--- src/rtl/pit_pkg.sv ---
// rtl/pit_pkg.sv - shared constants and types for the interval timer controller
// Holds register offsets, ctrl/status bit positions, FSM encoding and channel limit.
package pit_pkg;

    localparam int MAX_CH = 4;

    localparam logic [1:0] REG_CNT_LO = 2'd0;
    localparam logic [1:0] REG_CNT_HI = 2'd1;
    localparam logic [1:0] REG_CTRL   = 2'd2;
    localparam logic [1:0] REG_STATUS = 2'd3;

    localparam int CTRL_EN_BIT   = 0;
    localparam int CTRL_REP_BIT  = 1;
    localparam int CTRL_MASK_BIT = 2;

    localparam int ST_PEND_BIT = 0;
    localparam int ST_OVR_BIT  = 1;

    typedef enum logic [1:0] {
        IDLE = 2'd0,
        REQ  = 2'd1,
        GAP  = 2'd2
    } pit_state_e;

endpackage

--- src/rtl/pit_prio_arb.sv ---
// rtl/pit_prio_arb.sv - combinational fixed-priority encoder, lowest index wins
// Ports: valid[NUM_CH] requests in; any = at least one request; id = winning index.
module pit_prio_arb
    import pit_pkg::*;
#(
    parameter int NUM_CH = MAX_CH
) (
    input  logic [NUM_CH-1:0] valid,
    output logic              any,
    output logic [1:0]        id
);

    // Scan from the top down so the lowest set index is the last assignment.
    always_comb begin
        any = 1'b0;
        id  = 2'd0;
        for (int i = NUM_CH - 1; i >= 0; i--) begin
            if (valid[i]) begin
                any = 1'b1;
                id  = 2'(i);
            end
        end
    end

endmodule

--- src/rtl/pit_ctrl.sv ---
// rtl/pit_ctrl.sv - timer channel register file, pending capture and interrupt FSM
// Ports: clk/rst_n (sync, active-low); wr_en/wr_addr/wr_data byte register writes;
// rd_addr/rd_data registered reads; ch_counter/ch_enable/ch_repeating/ch_write_enable
// per-channel configuration; ch_irq timer pulses in; irq/irq_id/irq_ack host handshake.
module pit_ctrl
    import pit_pkg::*;
#(
    parameter int NUM_CH = 4
) (
    input  logic                 clk,
    input  logic                 rst_n,
    input  logic                 wr_en,
    input  logic [3:0]           wr_addr,
    input  logic [7:0]           wr_data,
    input  logic [3:0]           rd_addr,
    output logic [7:0]           rd_data,
    output logic [16*NUM_CH-1:0] ch_counter,
    output logic [NUM_CH-1:0]    ch_enable,
    output logic [NUM_CH-1:0]    ch_repeating,
    output logic [NUM_CH-1:0]    ch_write_enable,
    input  logic [NUM_CH-1:0]    ch_irq,
    output logic                 irq,
    output logic [1:0]           irq_id,
    input  logic                 irq_ack
);

    // Storage is sized for the full address space; channels beyond NUM_CH are
    // never written and receive no interrupts, so they stay at reset values.
    logic [7:0]        cnt_lo_q [MAX_CH];
    logic [7:0]        cnt_hi_q [MAX_CH];
    logic [MAX_CH-1:0] en_q, rep_q, mask_q, pend_q, ovr_q, we_q;
    logic [MAX_CH-1:0] mask_n, pend_n, ovr_n, clr;
    logic [MAX_CH-1:0] irq_ext, ch_exists, eligible;

    pit_state_e state_q, state_n;
    logic [1:0] id_q;
    logic       arb_any;
    logic [1:0] arb_id;

    logic [1:0] wr_ch, wr_reg, rd_ch, rd_reg;
    logic       wr_ok, ctrl_wr, stat_wr, ack_clr;
    logic [7:0] rd_mux;

    for (genvar g = 0; g < MAX_CH; g++) begin : g_ch
        if (g < NUM_CH) begin : g_on
            assign irq_ext[g]   = ch_irq[g];
            assign ch_exists[g] = 1'b1;
            assign ch_counter[16*g +: 16] = {cnt_hi_q[g], cnt_lo_q[g]};
        end else begin : g_off
            assign irq_ext[g]   = 1'b0;
            assign ch_exists[g] = 1'b0;
        end
    end

    assign ch_enable       = en_q[NUM_CH-1:0];
    assign ch_repeating    = rep_q[NUM_CH-1:0];
    assign ch_write_enable = we_q[NUM_CH-1:0];

    assign wr_ch   = wr_addr[3:2];
    assign wr_reg  = wr_addr[1:0];
    assign rd_ch   = rd_addr[3:2];
    assign rd_reg  = rd_addr[1:0];
    assign wr_ok   = wr_en && ch_exists[wr_ch];
    assign ctrl_wr = wr_ok && (wr_reg == REG_CTRL);
    assign stat_wr = wr_ok && (wr_reg == REG_STATUS);
    assign ack_clr = (state_q == REQ) && irq_ack;

    // Counter and ctrl registers; the high-byte write is the commit point.
    always_ff @(posedge clk) begin
        if (!rst_n) begin
            for (int i = 0; i < MAX_CH; i++) begin
                cnt_lo_q[i] <= '0;
                cnt_hi_q[i] <= '0;
            end
            en_q  <= '0;
            rep_q <= '0;
            we_q  <= '0;
        end else begin
            we_q <= '0;
            if (wr_ok) begin
                case (wr_reg)
                    REG_CNT_LO: cnt_lo_q[wr_ch] <= wr_data;
                    REG_CNT_HI: begin
                        cnt_hi_q[wr_ch] <= wr_data;
                        we_q[wr_ch]     <= 1'b1;
                    end
                    REG_CTRL: begin
                        en_q[wr_ch]  <= wr_data[CTRL_EN_BIT];
                        rep_q[wr_ch] <= wr_data[CTRL_REP_BIT];
                    end
                    default: ;
                endcase
            end
        end
    end

    // Sources that clear a pending bit this cycle: disable via ctrl, or host ack.
    always_comb begin
        clr = '0;
        if (ctrl_wr && !wr_data[CTRL_EN_BIT]) clr[wr_ch] = 1'b1;
        if (ack_clr) clr[id_q] = 1'b1;
    end

    // A fresh timer pulse always wins over a clear; it only counts as an overrun
    // when the previous event is still outstanding and not being retired now.
    always_comb begin
        mask_n = mask_q;
        pend_n = pend_q;
        ovr_n  = ovr_q;
        if (ctrl_wr) mask_n[wr_ch] = wr_data[CTRL_MASK_BIT];
        if (stat_wr && wr_data[ST_OVR_BIT]) ovr_n[wr_ch] = 1'b0;
        for (int c = 0; c < MAX_CH; c++) begin
            if (irq_ext[c]) begin
                if (pend_q[c] && !clr[c]) ovr_n[c] = 1'b1;
                pend_n[c] = 1'b1;
            end else if (clr[c]) begin
                pend_n[c] = 1'b0;
            end
        end
    end

    always_ff @(posedge clk) begin
        if (!rst_n) begin
            mask_q <= '0;
            pend_q <= '0;
            ovr_q  <= '0;
        end else begin
            mask_q <= mask_n;
            pend_q <= pend_n;
            ovr_q  <= ovr_n;
        end
    end

    assign eligible = pend_q & ~mask_q;

    pit_prio_arb #(.NUM_CH(NUM_CH)) u_arb (
        .valid (eligible[NUM_CH-1:0]),
        .any   (arb_any),
        .id    (arb_id)
    );

    // FSM state register; the served channel is latched only on entry to REQ.
    always_ff @(posedge clk) begin
        if (!rst_n) begin
            state_q <= IDLE;
            id_q    <= 2'd0;
        end else begin
            state_q <= state_n;
            if (state_q == IDLE && arb_any) id_q <= arb_id;
        end
    end

    // REQ looks at next-cycle pending/mask so a disable or mask write drops irq
    // at the very next edge instead of one cycle late.
    always_comb begin
        state_n = state_q;
        case (state_q)
            IDLE: if (arb_any) state_n = REQ;
            REQ:  if (irq_ack || !pend_n[id_q] || mask_n[id_q]) state_n = GAP;
            GAP:  state_n = IDLE;
            default: state_n = IDLE;
        endcase
    end

    always_comb begin
        irq    = (state_q == REQ);
        irq_id = id_q;
    end

    // Reads see register state before any same-cycle write lands.
    always_comb begin
        rd_mux = '0;
        if (ch_exists[rd_ch]) begin
            case (rd_reg)
                REG_CNT_LO: rd_mux = cnt_lo_q[rd_ch];
                REG_CNT_HI: rd_mux = cnt_hi_q[rd_ch];
                REG_CTRL:   rd_mux = {5'd0, mask_q[rd_ch], rep_q[rd_ch], en_q[rd_ch]};
                default:    rd_mux = {6'd0, ovr_q[rd_ch], pend_q[rd_ch]};
            endcase
        end
    end

    always_ff @(posedge clk) begin
        if (!rst_n) rd_data <= '0;
        else        rd_data <= rd_mux;
    end

endmodule

--- config.mk ---
export PLATFORM = ihp-sg13g2
export DESIGN_NAME = pit_ctrl
export DESIGN_NICKNAME = d
export VERILOG_FILES = /design/src/rtl/pit_pkg.sv /design/src/rtl/pit_prio_arb.sv /design/src/rtl/pit_ctrl.sv
export SDC_FILE = /design/constraint.sdc
export NUM_CORES = 1
export LEC_CHECK = 0
export BUFFER_PORTS_ARGS = -buffer_cell sg13g2_buf_2
export CAP_MARGIN = 20
export CORE_MARGIN = 17
export CORE_UTILIZATION = 50
export DETAILED_ROUTE_END_ITERATION = 8
export PLACE_DENSITY_LB_ADDON = 0.3
export SETUP_SLACK_MARGIN = 0.3
export SYNTH_ARGS = -nofsm -noshare
export SYNTH_HDL_FRONTEND = slang
export SYNTH_SLANG_ARGS = --single-unit
--- constraint.sdc ---
create_clock -name clk -period 1.6 [get_ports clk]
set_input_delay 0.32 -clock clk [delete_from_list [all_inputs] [get_ports clk]]
set_output_delay 0.32 -clock clk [all_outputs]
set_load 0.1 [all_outputs]
--- ihp-sg13g2_excerpts/config.mk ---
# Some lines of ihp-sg13g2/config.mk
# A value set with ?= is a default, which the design's own settings replace.
export DONT_USE_CELLS += \
sg13g2_lgcp_1 \
sg13g2_sighold \
sg13g2_slgcp_1 \
sg13g2_dfrbp_2
export CORE_MARGIN ?= 17.5
export PLACE_DENSITY ?= 0.65
export MIN_ROUTING_LAYER    ?= Metal2
export MAX_ROUTING_LAYER    ?= Metal5
--- ihp-sg13g2_excerpts/tech.lef ---
# Some lines of ihp-sg13g2/lef/sg13g2_tech.lef
LAYER Metal2
  TYPE ROUTING ;
  DIRECTION VERTICAL ;
  PITCH 0.48 ;
  WIDTH 0.20 ;
END Metal2
LAYER Metal3
  TYPE ROUTING ;
  DIRECTION HORIZONTAL ;
  PITCH 0.42 ;
  WIDTH 0.20 ;
END Metal3
LAYER Metal4
  TYPE ROUTING ;
  DIRECTION VERTICAL ;
  PITCH 0.48 ;
  WIDTH 0.20 ;
END Metal4
LAYER Metal5
  TYPE ROUTING ;
  DIRECTION HORIZONTAL ;
  PITCH 0.42 ;
  WIDTH 0.20 ;
END Metal5
# Some lines of ihp-sg13g2/lef/sg13g2_stdcell.lef
SITE CoreSite
  CLASS CORE ;
  SIZE 0.48 BY 3.78 ;
END CoreSite
--- ihp-sg13g2_excerpts/setRC.tcl ---
# Some lines of ihp-sg13g2/setRC.tcl
# kohm/um and pF/um, for estimates until the routed wires are extracted.
set_layer_rc -layer Metal2 -resistance 2.53519E-03 -capacitance 1.69121E-04
set_layer_rc -layer Metal3 -resistance 1.54329E-03 -capacitance 1.82832E-04
set_layer_rc -layer Metal4 -resistance 6.31424E-04 -capacitance 1.66454E-04
set_layer_rc -layer Metal5 -resistance 6.84051E-04 -capacitance 8.57431E-05
set_wire_rc -signal -resistance 2.07259E-03 -capacitance 1.73072E-04
set_wire_rc -clock -resistance 2.48603E-03 -capacitance 1.44812E-04
--- ihp-sg13g2_excerpts/cells.lib ---
/* Parts of the Liberty data used for synthesis and timing (excerpt, values as in the source).
   Cells: for some kinds of gate, the type with the most total area after synthesis of run 1. Some
   cells of the worst setup path after layout of run 1 are included. Delay tables are given for some
   arcs of that path. Further tables are examples, with their first few index points only.
   Everything else is left out. */
/* ihp-sg13g2/lib/sg13g2_stdcell_typ_1p20V_25C.lib */
library (sg13g2_stdcell_typ_1p20V_25C) {
  delay_model : table_lookup;
  capacitive_load_unit (1,pf);
  leakage_power_unit : "1pW";
  time_unit : "1ns";
  voltage_unit : "1V";
  nom_temperature : 25;
  nom_voltage : 1.2;
  operating_conditions (sg13g2_stdcell_typ_1p20V_25C) {
    process : 1;
    temperature : 25;
    voltage : 1.2;
  }
  lu_table_template (TIMING_DELAY_7x7ds1) {
    variable_1 : input_net_transition;
    variable_2 : total_output_net_capacitance;
  }
  power_lut_template (passive_POWER_7x1ds1) {
    variable_1 : input_transition_time;
  }
  cell (sg13g2_buf_4) {
    area : 14.5152;
    pin (X) {
      direction : "output";
      function : "A";
      timing () {
        related_pin : "A";
        timing_sense : positive_unate;
        timing_type : combinational;
        cell_fall (TIMING_DELAY_7x7ds1) {
          index_1 ("0.0186, 0.0966, 0.174, 0.3294, 0.6408, 1.263, 2.5074");
          index_2 ("0.001, 0.0936, 0.156, 0.2592, 0.432, 0.72, 1.2");
          values ( \
            "0.0624446, 0.126646, 0.162059, 0.219971, 0.3164, 0.47678, 0.744084", \
            "0.0998451, 0.165055, 0.200625, 0.258456, 0.354944, 0.515315, 0.782426", \
            "0.124525, 0.191821, 0.227359, 0.285247, 0.381483, 0.541902, 0.809068", \
            "0.159644, 0.231784, 0.267445, 0.325087, 0.421314, 0.581694, 0.848629", \
            "0.206049, 0.287523, 0.324136, 0.381138, 0.476863, 0.636349, 0.903047", \
            "0.260422, 0.356317, 0.393672, 0.451581, 0.546171, 0.704788, 0.970741", \
            "0.316414, 0.433542, 0.476436, 0.536923, 0.632485, 0.792146, 1.05667" \
          );
        }
      }
    }
    pin (A) {
      direction : "input";
      capacitance : 0.00370215;
      rise_capacitance : 0.0038592;
      fall_capacitance : 0.00354511;
    }
  }
  cell (sg13g2_dfrbpq_1) {
    area : 48.9888;
    cell_leakage_power : 510.516;
    pin (Q) {
      direction : "output";
      function : "IQ";
    }
    pin (CLK) {
      direction : "input";
      capacitance : 0.00276968;
      rise_capacitance : 0.00296935;
      fall_capacitance : 0.00253673;
      internal_power () {
        rise_power (passive_POWER_7x1ds1) {
          index_1 ("0.0186, 0.0966, 0.174");
          values ( \
            "0.0110468, 0.0106605, 0.0106869" \
          );
        }
      }
    }
    pin (D) {
      direction : "input";
      capacitance : 0.00141962;
      rise_capacitance : 0.00140953;
      fall_capacitance : 0.00142972;
    }
    pin (RESET_B) {
      direction : "input";
      capacitance : 0.00508666;
      rise_capacitance : 0.00509659;
      fall_capacitance : 0.00507838;
    }
    ff (IQ,IQN) {
      clear : "RESET_B'";
      clocked_on : "CLK";
      next_state : "D";
    }
  }
  cell (sg13g2_mux4_1) {
    area : 38.1024;
    cell_leakage_power : 464.975;
    pin (X) {
      direction : "output";
      function : "(A0*(!S0*!S1))+(A1*(S0*!S1))+(A2*(!S0*S1))+(A3*(S0*S1))";
    }
    pin (A0) {
      direction : "input";
      capacitance : 0.0027824;
      rise_capacitance : 0.00282588;
      fall_capacitance : 0.00273892;
    }
    pin (A1) {
      direction : "input";
      capacitance : 0.00275974;
      rise_capacitance : 0.00280055;
      fall_capacitance : 0.00271894;
    }
    pin (A2) {
      direction : "input";
      capacitance : 0.00278105;
      rise_capacitance : 0.0028228;
      fall_capacitance : 0.0027393;
    }
    pin (A3) {
      direction : "input";
      capacitance : 0.00284281;
      rise_capacitance : 0.00288339;
      fall_capacitance : 0.00280222;
    }
    pin (S0) {
      direction : "input";
      capacitance : 0.00824878;
      rise_capacitance : 0.00983066;
      fall_capacitance : 0.0066669;
    }
    pin (S1) {
      direction : "input";
      capacitance : 0.00501805;
      rise_capacitance : 0.0050733;
      fall_capacitance : 0.0049628;
    }
  }
  cell (sg13g2_nand2_1) {
    area : 7.2576;
    cell_leakage_power : 81.2456;
    pin (Y) {
      direction : "output";
      function : "!(A*B)";
    }
    pin (A) {
      direction : "input";
      capacitance : 0.00288593;
      rise_capacitance : 0.00292764;
      fall_capacitance : 0.00284422;
    }
    pin (B) {
      direction : "input";
      capacitance : 0.00297812;
      rise_capacitance : 0.00309603;
      fall_capacitance : 0.0028602;
    }
  }
  cell (sg13g2_nand2b_1) {
    area : 9.072;
    pin (Y) {
      direction : "output";
      function : "!(!A_N*B)";
      timing () {
        related_pin : "B";
        timing_sense : negative_unate;
        timing_type : combinational;
        cell_rise (TIMING_DELAY_7x7ds1) {
          index_1 ("0.0186, 0.0966, 0.174, 0.3294, 0.6408, 1.263, 2.5074");
          index_2 ("0.001, 0.0234, 0.039, 0.0648, 0.108, 0.18, 0.3");
          values ( \
            "0.0261567, 0.0904872, 0.133911, 0.205497, 0.325273, 0.524883, 0.85685", \
            "0.0523392, 0.133828, 0.178331, 0.250164, 0.369948, 0.569893, 0.901993", \
            "0.0661732, 0.168479, 0.217948, 0.292339, 0.412477, 0.611799, 0.94405", \
            "0.0846568, 0.222798, 0.284512, 0.370442, 0.498059, 0.700032, 1.03219", \
            "0.107456, 0.302077, 0.38495, 0.496777, 0.649932, 0.870633, 1.21111", \
            "0.133244, 0.404969, 0.52356, 0.674861, 0.878904, 1.1514, 1.53669", \
            "0.157814, 0.532113, 0.700797, 0.920418, 1.20266, 1.57268, 2.06406" \
          );
        }
      }
    }
    pin (A_N) {
      direction : "input";
      capacitance : 0.00224218;
      rise_capacitance : 0.0022721;
      fall_capacitance : 0.00221226;
    }
    pin (B) {
      direction : "input";
      capacitance : 0.00302537;
      rise_capacitance : 0.00314371;
      fall_capacitance : 0.00290704;
    }
  }
  cell (sg13g2_o21ai_1) {
    area : 9.072;
    cell_leakage_power : 126.64;
    pin (Y) {
      direction : "output";
      function : "!((A1+A2)*B1)";
    }
    pin (A1) {
      direction : "input";
      capacitance : 0.00337155;
      rise_capacitance : 0.00346418;
      fall_capacitance : 0.00327892;
    }
    pin (A2) {
      direction : "input";
      capacitance : 0.0033406;
      rise_capacitance : 0.00352754;
      fall_capacitance : 0.00315366;
    }
    pin (B1) {
      direction : "input";
      capacitance : 0.00320963;
      rise_capacitance : 0.00329962;
      fall_capacitance : 0.00311964;
    }
  }
}
# [Yosys cells after proc, flatten, opt, wreduce, memory -nomap -nowiden]
# Memory sizes are Yosys's and may differ from the RTL's.
# Cells that the tools add are included.
# Widths: inputs -> output; s select.
[word_totals] regBits=36 input_bits=24 ram_bits=64 memories=2
[memory_table] memory="cnt_hi_q" words=4 width=8 read_ports=5 rd_ports_with_merged_regs=0 write_ports=4 line="pit_ctrl.sv:30" rtl="logic [7:0] cnt_hi_q [MAX_CH];"
[memory_table] memory="cnt_lo_q" words=4 width=8 read_ports=5 rd_ports_with_merged_regs=0 write_ports=4 line="pit_ctrl.sv:29" rtl="logic [7:0] cnt_lo_q [MAX_CH];"
[op_classes] eq_ne=8 n_reduce_logical=30 order_cmp=5 n_bitwise=5 muxes=72
[ops] cell="$mux 1" count=42
[ops] cell="$pmux 8 s3" count=1
[ops] cell="$bmux 1 s2" count=9
[ops] cell="$mux 2" count=8
[ops] cell="$mux 4" count=4
[ops] cell="$mux 8" count=2
[ops] cell="$reduce_or 8->1" count=2
[ops] cell="$logic_and 1x1->1" count=13
[ops] cell="$bwmux 4" count=3
[ops] cell="$lt 2x3->1 const B" count=3
[ops] cell="$and 4x4->4" count=2
[ops] cell="$not 4->4" count=2
[ops] cell="$eq 2x1->1 const B" count=3
[ops] cell="$eq 2x2->1 const B" count=3
[ops] cell="$logic_not 1->1" count=6
[ops] cell="$logic_not 2->1" count=3
[ops] cell="$reduce_and 2->1" count=3
[ops] cell="$demux 1 s2" count=2
[ops] cell="$ge 2x1->1 const B" count=2
[ops] cell="$or 4x4->4" count=1
[ops] cell="$pmux 2 s2" count=1
[ops] cell="$reduce_and 3->1" count=1
[ops] cell="$logic_or 1x1->1" count=2
[ops] cell="$ne 2x1->1 const B" count=1
[ops] cell="$ne 2x2->1 const B" count=1

# [Depth between registers and ports, before layout]
# Gate-level depths: netlist of run 1.
[depth] word_depth=17 mapped_depth=8 depth_no_buf=6

# [By module]
# From an unflattened synthesis of run 1, not the netlist that was laid out.
[hier_totals] cells_unflattened=506 area_unflattened_um2=9105.8
[modules_own_cells] module="pit_ctrl" area_each_um2=9044.1 instances=1 cells_each=500
[modules_own_cells] module="pit_prio_arb" area_each_um2=61.7 instances=1 cells_each=6

# [Worst setup path before layout of run 1]
# Ideal clock, no wire load.
[synth_path] path_type="register to register" startpoint="register id_q[1] (netlist: irq_id[1])" endpoint="register state_q[1]" arrival_ns=1.234 setup_time_ns=0.123 path_slack_ns=0.242 stages_incl_launch_ff=8 path_cell_list="dfrbpq_1 -> buf_1 -> inv_1 -> nor2_1 -> a221oi_1 -> a22oi_1 -> nand2b_1 -> and4_1"
[synth_via] elab_chain_len=15
[synth_rtl] item="start: declaration" line="pit_ctrl.sv:36" rtl="logic [1:0] id_q;"
[synth_rtl] item="start signal: assignment" line="pit_ctrl.sv:149" rtl="if (state_q == IDLE && arb_any) id_q <= arb_id;"
[synth_rtl] item="$lt 2x3->1 (not written as such) or $ge 2x1->1 (tied branches)" line="pit_ctrl.sv:101" rtl="if (ack_clr) clr[id_q] = 1'b1;"
[synth_rtl] item="$logic_and 1x1->1 (not written as such)" line="pit_ctrl.sv:101"
[synth_rtl] item="$mux 1 (not written as such)" line="pit_ctrl.sv:101"
[synth_rtl] item="$demux 1 s2" line="pit_ctrl.sv:101"
[synth_rtl] item="$or 4x4->4 (no source line)"
[synth_rtl] item="$mux 4" line="pit_ctrl.sv:101"
[synth_rtl] item="$mux 1" line="pit_ctrl.sv:116" rtl="end else if (clr[c]) begin"
[synth_rtl] item="$mux 1" line="pit_ctrl.sv:113" rtl="if (irq_ext[c]) begin"
[synth_rtl] item="$bmux 1 s2" line="pit_ctrl.sv:159" rtl="REQ: if (irq_ack || !pend_n[id_q] || mask_n[id_q]) state_n = GAP;"
[synth_rtl] item="$mux 1 (not written as such)" line="pit_ctrl.sv:159"
[synth_rtl] item="$logic_not 1->1" line="pit_ctrl.sv:159"
[synth_rtl] item="$logic_or 1x1->1" line="pit_ctrl.sv:159"
[synth_rtl] item="$logic_or 1x1->1 *" line="pit_ctrl.sv:159"
[synth_rtl] item="$ne 2x1->1 (no source line) *"
[synth_rtl] item="$reduce_and 2->1 (no source line) *"
[synth_rtl] item="end signal: assignment" line="pit_ctrl.sv:148" rtl="state_q <= state_n;"
[synth_rtl] item="end: declaration" line="pit_ctrl.sv:35" rtl="pit_state_e state_q, state_n;"
# Every way passes the cells marked *; elsewhere a longest branch is shown, timed or not. The select of a mux whose other input is x is not followed.
# A chain may end at the register's enable or synchronous reset.

# [Final worst setup path of run 1]
[layout_path] startpoint="input port wr_addr[0]" endpoint="register state_q[0]"
[layout_via] elab_chain_len=15
[layout_rtl] item="start: declaration" line="pit_ctrl.sv:13" rtl="input logic [3:0] wr_addr,"
[layout_rtl] item="$eq 2x2->1 *" line="pit_ctrl.sv:64" rtl="assign ctrl_wr = wr_ok && (wr_reg == REG_CTRL);"
[layout_rtl] item="$logic_and 1x1->1 *" line="pit_ctrl.sv:64"
[layout_rtl] item="$logic_and 1x1->1" line="pit_ctrl.sv:100" rtl="if (ctrl_wr && !wr_data[CTRL_EN_BIT]) clr[wr_ch] = 1'b1;"
[layout_rtl] item="$mux 4" line="pit_ctrl.sv:100"
[layout_rtl] item="$or 4x4->4 (no source line)"
[layout_rtl] item="$mux 4" line="pit_ctrl.sv:101"
[layout_rtl] item="$mux 1" line="pit_ctrl.sv:116"
[layout_rtl] item="$mux 1" line="pit_ctrl.sv:113"
[layout_rtl] item="$bmux 1 s2" line="pit_ctrl.sv:159"
[layout_rtl] item="$mux 1 (not written as such)" line="pit_ctrl.sv:159"
[layout_rtl] item="$logic_not 1->1" line="pit_ctrl.sv:159"
[layout_rtl] item="$logic_or 1x1->1" line="pit_ctrl.sv:159"
[layout_rtl] item="$logic_or 1x1->1 *" line="pit_ctrl.sv:159"
[layout_rtl] item="$ne 2x1->1 (no source line) *"
[layout_rtl] item="$reduce_and 2->1 (no source line) *"
# Marks and branches as above.

# [The excerpt's cells in the synthesized netlist of run 1]
[synth_cells_by_type] cell_type="dfrbpq_1" count=100 total_area_um2=4898.9
[synth_cells_by_type] cell_type="mux4_1" count=23 total_area_um2=876.4
[synth_cells_by_type] cell_type="nand2_1" count=117 total_area_um2=849.1
[synth_cells_by_type] cell_type="o21ai_1" count=68 total_area_um2=616.9
[synth_cells_by_type] cell_type="nand2b_1" count=14 total_area_um2=127.0
[synth_cells_by_type] cell_type="buf_4" count=5 total_area_um2=72.6
[synth_cells_by_type] cell_type="other types (24)" count=175 total_area_um2=1641.4
[synth_cells_by_type] cell_type="all cells" count=502 total_area_um2=9082.2

# [Cell delays on the worst setup path of the routed design of run 1]
# Loads are pin plus wire capacitance. Wire resistance can move a delay away from a plain table lookup.
[layout_launch] path_type="input to register" port_arrival_ns=0.3200
[layout_path_arcs] cell_type="buf_2" arc="A -> X" edge_in_out="fall -> fall" input_wire_delay_ns=0.0001 in_slew_ns=0.0002 fanout=2 load_cap_pF=0.0071 arc_delay_ns=0.0607 t_out_ns=0.3808
[layout_path_arcs] cell_type="nand3b_1" arc="A_N -> Y" edge_in_out="fall -> fall" input_wire_delay_ns=0.0000 in_slew_ns=0.0234 fanout=7 load_cap_pF=0.0360 arc_delay_ns=0.2907 t_out_ns=0.6715
[layout_path_arcs] cell_type="buf_4" arc="A -> X" edge_in_out="fall -> fall" input_wire_delay_ns=0.0007 in_slew_ns=0.3119 fanout=8 load_cap_pF=0.0442 arc_delay_ns=0.1890 t_out_ns=0.8612
[layout_path_arcs] cell_type="o21ai_1" arc="A1 -> Y" edge_in_out="fall -> rise" input_wire_delay_ns=0.0002 in_slew_ns=0.0565 fanout=2 load_cap_pF=0.0080 arc_delay_ns=0.1306 t_out_ns=0.9920
[layout_path_arcs] cell_type="and4_1" arc="C -> X" edge_in_out="rise -> rise" input_wire_delay_ns=0.0001 in_slew_ns=0.1393 fanout=1 load_cap_pF=0.0055 arc_delay_ns=0.1928 t_out_ns=1.1849
[layout_path_arcs] cell_type="a22oi_1" arc="A2 -> Y" edge_in_out="rise -> fall" input_wire_delay_ns=0.0000 in_slew_ns=0.0481 fanout=2 load_cap_pF=0.0073 arc_delay_ns=0.0873 t_out_ns=1.2722
[layout_path_arcs] cell_type="nand3b_1" arc="A_N -> Y" edge_in_out="fall -> fall" input_wire_delay_ns=0.0000 in_slew_ns=0.0904 fanout=1 load_cap_pF=0.0048 arc_delay_ns=0.1283 t_out_ns=1.4006
[layout_path_arcs] cell_type="nand2b_1" arc="B -> Y" edge_in_out="fall -> rise" input_wire_delay_ns=0.0000 in_slew_ns=0.0752 fanout=1 load_cap_pF=0.0019 arc_delay_ns=0.0483 t_out_ns=1.4489
[layout_capture] arrival_ns=1.4489 required_ns=1.8213 path_slack_ns=0.3724

==> metrics, run 1 <==
status finished with violations; failing checks max-fanout violations; worst-case clock buffer depth 2; CTS resizes 0; HP Class in2reg; ANT nets after route 0; Core Box Area 17,780 um2; initial antenna violation count 0; reg2reg setup slack about 420 ps; Setup Total Neg Slack 0 ps; Max Cap Violations 0; Crit. Startpoint wr_addr[0]; hold buffer count at CTS 0; library cells used by synthesis 30; total grt overflow 0; first-pass detailed-route iteration total 4; top-count cell post-synth nand2_1; Final Skew about 4.4 ps; CTS root buffer buf_4; antenna cells 0; Layout area overhead 24.17%; Final nets around 760; setup bufs post-CTS 0; H-Tree Depth 4; cells after synthesis around 500; Reg clk slew, reported paths about 40 ps; TritonCTS buffer count 17; I/O pin cnt around 110; Reg2Reg Depth 6; TritonCTS clock tree built; Fillers 929; initial DRC count ~320; share of post-route cells with drive strength above 1 0.1981; die extent in x between 150 and 200 um; Synth warnings 1; row count 35; Mapped Area about 9100 um2; Tcrit/Tclk final 0.7672; Final GP Congestion just over 0.5; CP top delay family simple AND/OR/NAND/NOR gates; Initial Utilization 0.5108; max-fanout violation count 1; Slew HR 0.8383; Worst R2R Start state_q[0]; Crit path top cell by count nand3b_1; number of global-route vias before repair roughly 4,300; via count 4,310; Die H between 150 and 200 um; pwr dens between 400 and 500 nW/um2; CP Capture Point state_q[0]; HPWL Detailed 16.08 mm; drt drc 0; setup violators final 0; worst vdd ir 4.761 mV; Routed WL approximately 20 mm; IO Port Bufs 110; die area roughly 28,000 um2; CP Cell Sequence buf_2, nand3b_1, buf_4, o21ai_1, and4_1, a22oi_1, nand3b_1, nand2b_1; via density per instance 5.770; share of the synthesized area in the top cell type 0.5394; Util after Layout 0.6343; Crit path depth 8; final hold vios 0; crit end category flip-flop; Leak approximately 460 nW; ys flop type dfrbpq_1; worst skew pair latency ~340 ps; Synth area leaders dfrbpq_1, mux4_1, nand2_1; Slew Limit Fails 0; Crit path largest cell delay between 200 and 300 ps; largest net degree at the start of global routing 17; critical path launch point type primary input; DR WL/cell about 27 um; crit path time final 1228 ps; WS Path Type in2reg; critical path peak fanout 8; clk sinks 100; Post-synth top cells nand2_1, dfrbpq_1, o21ai_1; achievable clock frequency ~810 MHz; Avg Inst Size Synth 18.09 um2; reg-to-reg endpoint state_q[1]; GR Util All Layers 0.09679; RSZ-0062 raised after global routing no; sequential area share after synthesis 0.5394; crit path DAT ~1500 ps; worst-margin pin slew slightly above 400 ps; area leader, netlist dfrbpq_1; num tapcells 0; WP buf/inv 2; Seq cells post-synth 100; CP required between 1500 and 2000 ps; first-pass GRT wire length a little over 30 mm; Critical-path top delay cell nand3b_1
where the power goes:
| part | internal, W | switching, W | total [W] |
|---|---|---|---|
| Combinational | 0.000168 | 0.000335 | 0.000503 |
| Clock | 0.000778 | 0.000628 | 0.00141 |
| Sequential | 0.00345 | 0.0000320 | 0.00348 |
| Total | 0.00439 | 0.000995 | 0.00539 |
metrics by stage:
| stage | std cells | total power [W] | cell area [um2] | hold WS [ps] | worst slack (ps) |
|---|---|---|---|---|---|
| floorplan | 601 | 0.003889 | 9803 | 284.7 | 263.5 |
| global placement | 718 | 0.004002 | 10820 | 297.9 | 124.0 |
| detailed placement | 718 | 0.004010 | 10820 | 306.1 | 52.85 |
| CTS | 747 | 0.005404 | 11270 | 187.4 | 329.3 |
| global route | 747 | 0.005557 | 11280 | 188.2 | 305.9 |
| finish | 747 | 0.005388 | 11280 | 202.9 | 372.4 |
how the worst min path moves through the flow:
stage / from / slack (ps) / to / cells after the start
floorplan: ovr_q[1] / 280 / ovr_q[1] / 2
global placement: ovr_q[3] / 300 / ovr_q[3] / 2
detailed placement: ovr_q[1] / 310 / ovr_q[1] / 2
CTS: ch_irq[1] / 190 / ovr_q[1] / 3
global route: wr_data[3] / 190 / cnt_hi_q[1][3] / 3
finish: ch_irq[1] / 200 / ovr_q[1] / 3
tightest hold or removal path, stage by stage:
cell and delay (ps):
buf_2 70, nand2_1 50, a21oi_1 60
state kept, by name, summed over array words and instances, names as in the netlist:
register,flops
rd_data,8
ch_enable,4
cnt_hi_q,32
state_q,2
cnt_lo_q,32
ch_repeating,4
ch_write_enable,4
irq_id,2
mask_q,4
ovr_q,4
pend_q,4
layer usage:
layer | vias up | track usage | routed length, um
Metal5 | - | 0 | 0
Metal3 | 155 | 0.1514 | 8923
Metal4 | 0 | 0.001917 | 819
Metal2 | 1950 | 0.2448 | 10440
Metal1 | 2205 | - | -
cell families after synthesis:
kind of cell	synth area share
simple gates	0.1754
flops	0.5394
buf+inv	0.05714
mux	0.09849
other cells	0.0007991
compound gates	0.1288
final cells by class:
| type | count | area, um2 | share of cell area |
|---|---|---|---|
| Sequential cell | 100 | 4901 | 0.4345 |
| Multi-Input combinational cell | 335 | 3658 | 0.3243 |
| Timing Repair Buffer | 157 | 1395 | 0.1237 |
| Tie cell | 100 | 725.8 | 0.06435 |
| Clock buffer | 17 | 391.9 | 0.03475 |
| Inverter | 26 | 141.5 | 0.01255 |
| Clock inverter | 12 | 65.32 | 0.005792 |
layout by cell type, fill, tap and decap left out, types with 18 or more instances in the layout:
master,Yosys,layout
buf_1,27,41
a21oi_1,25,25
inv_1,26,38
nand2_1,117,117
dfrbpq_1,100,99
buf_8,0,18
tiehi,1,100
o21ai_1,68,68
mux4_1,23,23
a22oi_1,18,18
buf_2,7,111
No activity file was read; power rests on OpenSTA's default activity.
==> inputs of run 2 (changes only) <==
Clock period 1.6 ns to 1 ns, I/O delays scaled along.
==> metrics, run 2 (same netlist as run 1, synthesis figures left out) <==
Routed WL 42.56 mm (+110%); CP Cell Sequence nor2b_2, and2_2, a221oi_1, a22oi_1, buf_1, o21ai_1, nand2b_1; HPWL Detailed 16.75 mm (+4.2%); drt drc 0 (unchanged); H-Tree Depth 4 (unchanged); worst vdd ir 14.42 mV (+200%); first-pass detailed-route iteration total 5 (+1); IO Port Bufs 110 (unchanged); Core Box Area 17,780 um2 (unchanged); worst slack, placed -222.4 ps (-275.2 ps); clk sinks 100 (unchanged); achievable clock frequency a little under 800 MHz; Max Cap Violations 0 (unchanged); worst-case clock buffer depth 2 (unchanged); Critical-path top delay cell a221oi_1; Final GP Congestion 0.5041 (-2.3%); DR WL Metal3 14.63 mm (+64%); crit path DAT 1520 ps (+70 ps); DR WL/cell 46.26 um (+71%); share of post-route cells with drive strength above 1 0.4413 (+0.2432); RSZ-0062 raised after global routing yes; setup violators final 11 (+11); critical path peak fanout 4 (-4); die extent in x 168.8 um (unchanged); worst-margin pin slew 349.6 ps (-55.83 ps); Slew HR 0.8606 (+0.02227); most common cell after layout, fill and taps aside buf_1; Tcrit/Tclk final 1.273; biggest regs cnt_hi_q: 32 flops, cnt_lo_q: 32 flops, rd_data: 8 flops; Util after Layout 0.9774 (+0.3432); Metal2 Wirelength 18.77 mm (+80%); Reg clk slew, reported paths 40 ps (about the same); Crit path largest cell delay 230 ps (-60 ps); status finished with violations; row count 35 (unchanged); crit end category flip-flop; Metal4 Usage GRT 0.03291 (+0.03100); crit path time final 1273 ps; Leak 334.6 nW (-27%); worst skew pair latency 360 ps (+20 ps); Initial Utilization 0.5108 (unchanged); failing checks max-fanout violations, negative setup slack; Metal4 WL 8.811 mm (+980%); hold buffer count at CTS 0 (unchanged); grt peak-use layer Metal2; initial DRC count 1,111 (+250%); num tapcells 0 (unchanged); HP Class in2reg; GR Util All Layers 0.1565 (+0.05968); WS Path Type reg2reg; CTS root buffer buf_4; total grt overflow 0 (unchanged); via count 6,707 (+56%); final hold vios 0 (unchanged); pwr dens 549.5 nW/um2 (+15%); CP required 1240 ps (-580 ps); Metal3 global-route usage 0.1994 (+0.04801); antenna cells 0 (unchanged); Layout area overhead 91.35%; Final nets 933 (+23%); die area 28,490 um2 (unchanged); number of global-route vias before repair 5,711 (+32%); I/O pin cnt 111 (unchanged); TritonCTS buffer count 17 (unchanged); max-fanout violation count 1 (unchanged); Die H 168.8 um (unchanged); TritonCTS clock tree built; critical path launch point type flip-flop; Final Skew 11.23 ps (+6.806 ps); initial antenna violation count 0 (unchanged); Global Route Metal2 Usage 0.4250 (+0.1802); first-pass GRT wire length 48.10 mm (+56%); via density per instance 7.290 (+26%); most frequent cells in the layout buf_1, tiehi, buf_16; largest net degree at the start of global routing 17 (unchanged); Setup Total Neg Slack -1159 ps (-1159 ps); ANT nets after route 0 (unchanged); Slew Limit Fails 0 (unchanged); Final WS setup -273.4 ps (-645.9 ps)
run 2: cell types whose count changed in the layout (fill, tap and decap cells not counted), sizes merged:
cell | previous run | this run
buf | 174 | 347
run 2: area by class of cell:
| type | instances | area [um2] |
|---|---|---|
| Inverter | 26 | 168.7 |
| Tie cell | 100 | 725.8 |
| Clock inverter | 12 | 65.32 |
| Sequential cell | 100 | 5059 |
| Clock buffer | 18 | 399.2 |
| Multi-Input combinational cell | 335 | 3948 |
| Timing Repair Buffer | 329 | 7014 |
| Fill cell | 142 | 401.0 |
run 2: timing repair:
item                                    CTS  global route
endpoints found under the setup margin  170           181
resized for setup                       326           115
hold endpoints to repair                  0             0
pin swaps                                22            33
setup buffers                            79            40
run 2: worst paths after layout:
check	startpoint	end	slack, ps	cells past startpoint
setup / recovery	state_q[1]	state_q[0]	-270	7
hold / removal	ch_irq[3]	ovr_q[3]	70	3
setup reg to reg	state_q[1]	state_q[0]	-270	7
hold reg to reg	ovr_q[0]	ovr_q[0]	350	2
run 2: per-stage QoR:
step,hold WS (ps),power [W],std cells,cell area [um2]
2_1_floorplan,280.0,0.006310,601,10320
3_3_place_gp,295.5,0.006521,769,11750
3_5_place_dp,304.2,0.006536,771,11760
4_1_cts,47.24,0.009076,880,16200
5_1_grt,28.48,0.009698,920,17380
6_report,71.34,0.009550,920,17380
run 2: layer usage:
metal / vias to the layer above / share of wire
Metal3: 897 / 0.34
Metal2: 3207 / 0.44
Metal4: 50 / 0.21
Metal1: 2553 / -
Metal5: - / 0.0082
run 2: report_power, final:
part	switching (W)	internal, W	total [W]
registers	0.0000882	0.00554	0.00562
logic	0.000781	0.000642	0.00142
clock network	0.00124	0.00126	0.00250
run 2: worst max-delay path: cells and delay by family (launching register included):
family,cells,cell delay (ps)
flip-flops,1,220
buffers and inverters,1,110
AND/OR/NAND/NOR,3,290
AO/OA/AOI/OAI,3,540
==> inputs of run 3 (changes only) <==
Settings changed: RECOVER_POWER from default to 50.
==> metrics, run 3 (same netlist as run 1, synthesis figures left out) <==
switching power 0.002106 W (-0.18%); TritonCTS buffer count 17 (unchanged); ANT nets after route 0 (unchanged); Setup Total Neg Slack -7625 ps (-6466 ps); row count 35 (unchanged); most common cell after layout, fill and taps aside buf_1; I/O pin cnt 111 (unchanged); critical path peak fanout 4 (unchanged); combinational share of power 0.146 (-0.003); initial antenna violation count 0 (unchanged); Slew Limit Fails 0 (unchanged); worst skew pair latency 360 ps (about the same); final non-filler cell total 920 (unchanged); IO Port Bufs 110 (unchanged); die extent in x 168.8 um (unchanged); Util after Layout 0.9512 (-0.02623); Max Cap Violations 0 (unchanged); Routed WL 42.65 mm (+0.22%); status finished with violations; TritonCTS clock tree built; crit end category flip-flop; die area 28,490 um2 (unchanged); RSZ-0062 raised after global routing yes; first-pass GRT wire length 48.10 mm (unchanged); Slew HR 0.8582 (-0.002341); Fillers 203 (+43%); share of post-route cells with drive strength above 1 0.4076 (-0.03370); drt drc 0 (unchanged); HPWL Detailed 16.75 mm (unchanged); critical path launch point type flip-flop; worst-case clock buffer depth 2 (unchanged); clock share of power 0.263 (about the same); Final GP Congestion 0.5041 (unchanged); biggest regs cnt_hi_q: 32 flops, cnt_lo_q: 32 flops, rd_data: 8 flops; Reg area 5046 um2 (-0.25%); CP required 1240 ps (about the same); area of the multi-input gates 3912 um2 (-0.92%); switching share of power 0.2214 (+0.0005105); via density per instance 7.300 (+0.13%); Flop pwr share 0.591 (+0.002); Core Box Area 17,780 um2 (unchanged); worst-margin pin slew 355.5 ps (+5.870 ps); initial DRC count 1,082 (-2.6%); Int Pwr 0.007404 W (-0.48%); most frequent cells in the layout buf_1, tiehi, buf_16; Reg clk slew, reported paths 40 ps (about the same); clk sinks 100 (unchanged); total grt overflow 0 (unchanged); Tcrit/Tclk final 1.286 (+0.01250); antenna cells 0 (unchanged); HP Class in2reg; Initial Utilization 0.5108 (unchanged); crit path DAT 1530 ps (about the same); Final Skew 10.22 ps (-1.017 ps); H-Tree Depth 4 (unchanged); achievable clock frequency 777.6 MHz (-0.97%); Final nets 933 (unchanged); pwr dens 562.3 nW/um2 (+2.3%); Die H 168.8 um (unchanged); Layout area overhead 86.22%; via count 6,716 (+0.13%); largest net degree at the start of global routing 17 (unchanged); GR Util All Layers 0.1565 (unchanged); WHS 73.07 ps (+1.731 ps); failing checks max-fanout violations, negative setup slack; crit path time final 1286 ps (+12.50 ps); Final WS setup -285.9 ps (-12.50 ps); hold buffer count at CTS 0 (unchanged); WS Path Type reg2reg; number of global-route vias before repair 5,711 (unchanged); Leak 342.2 nW (+2.3%); num tapcells 0 (unchanged); worst vdd ir 14.43 mV (about the same); DR WL/cell 46.36 um (+0.22%); final hold vios 0 (unchanged); max-fanout violation count 1 (unchanged); first-pass detailed-route iteration total 5 (unchanged); Cells after DPL 771 (unchanged); CTS root buffer buf_4; setup violators final 69 (+58)
[run 3: changes by cell type in the layout (fill, tap and decap cells not counted), moves of 4 or more]
cell / previous run / this run
buf_1: 119 / 135
dfrbpq_2: 88 / 81
buf_8: 70 / 55
nor2_1: 15 / 19
dfrbpq_1: 12 / 19
buf_16: 94 / 89
nor2_2: 10 / 6
[run 3: power by group through the flow]
stage                     clock (W)  sequential (W)  combinational (W)
final                       0.00250         0.00562            0.00138
after global routing        0.00262         0.00562            0.00142
after CTS                   0.00233         0.00561            0.00114
after detailed placement          0         0.00565           0.000882
after global placement            0         0.00565           0.000870
after floorplan                   0         0.00580           0.000508
[run 3: per-layer routing]
layer	vias up	track usage	part of all wire	routed length (um)
Metal5	-	0	0.0079	338
Metal4	71	0.03291	0.20	8675
Metal3	878	0.1994	0.35	14800
Metal2	3216	0.4250	0.44	18830
Metal1	2551	-	-	-
[run 3: path summary, 6_finish.rpt]
kind | start | endpoint | slack, ps | cells past startpoint
hold / removal | ch_irq[3] | ovr_q[3] | 70 | 3
hold reg to reg | ovr_q[0] | ovr_q[0] | 350 | 2
setup reg to reg | state_q[0] | state_q[0] | -290 | 7
setup / recovery | state_q[0] | state_q[0] | -290 | 7
[run 3: layout make-up]
cell class | instances | share of cell area
timing repair buffer | 329 | 0.3900
clock buffer | 18 | 0.02360
inverter | 26 | 0.009976
clock inverter | 12 | 0.003862
sequential | 100 | 0.2983
multi-input combinational | 335 | 0.2313
tie | 100 | 0.04291
[run 3: worst max-delay path, cell delays in order, from the launching register on]
cell	delay [ps]
dfrbpq_1	190
nor2b_2	110
and2_2	120
a221oi_1	230
a22oi_1	170
buf_1	110
o21ai_1	140
nand2b_1	100
[run 3: timing repair]
action | 4_1_cts | 5_1_grt
pin swaps | 22 | 33
setup buffers | 79 | 40
endpoints found under the setup margin | 170 | 181
resized for setup | 326 | 115
[run 3: through the flow]
step / instance area [um2] / power (W) / setup WS, ps
floorplan: 10320 / 0.006310 / -333.2
detailed placement: 11760 / 0.006536 / -222.4
CTS: 16200 / 0.009076 / -67.07
finish: 16910 / 0.009510 / -285.9
global route: 16910 / 0.009655 / -333.3
global placement: 11750 / 0.006521 / -198.5
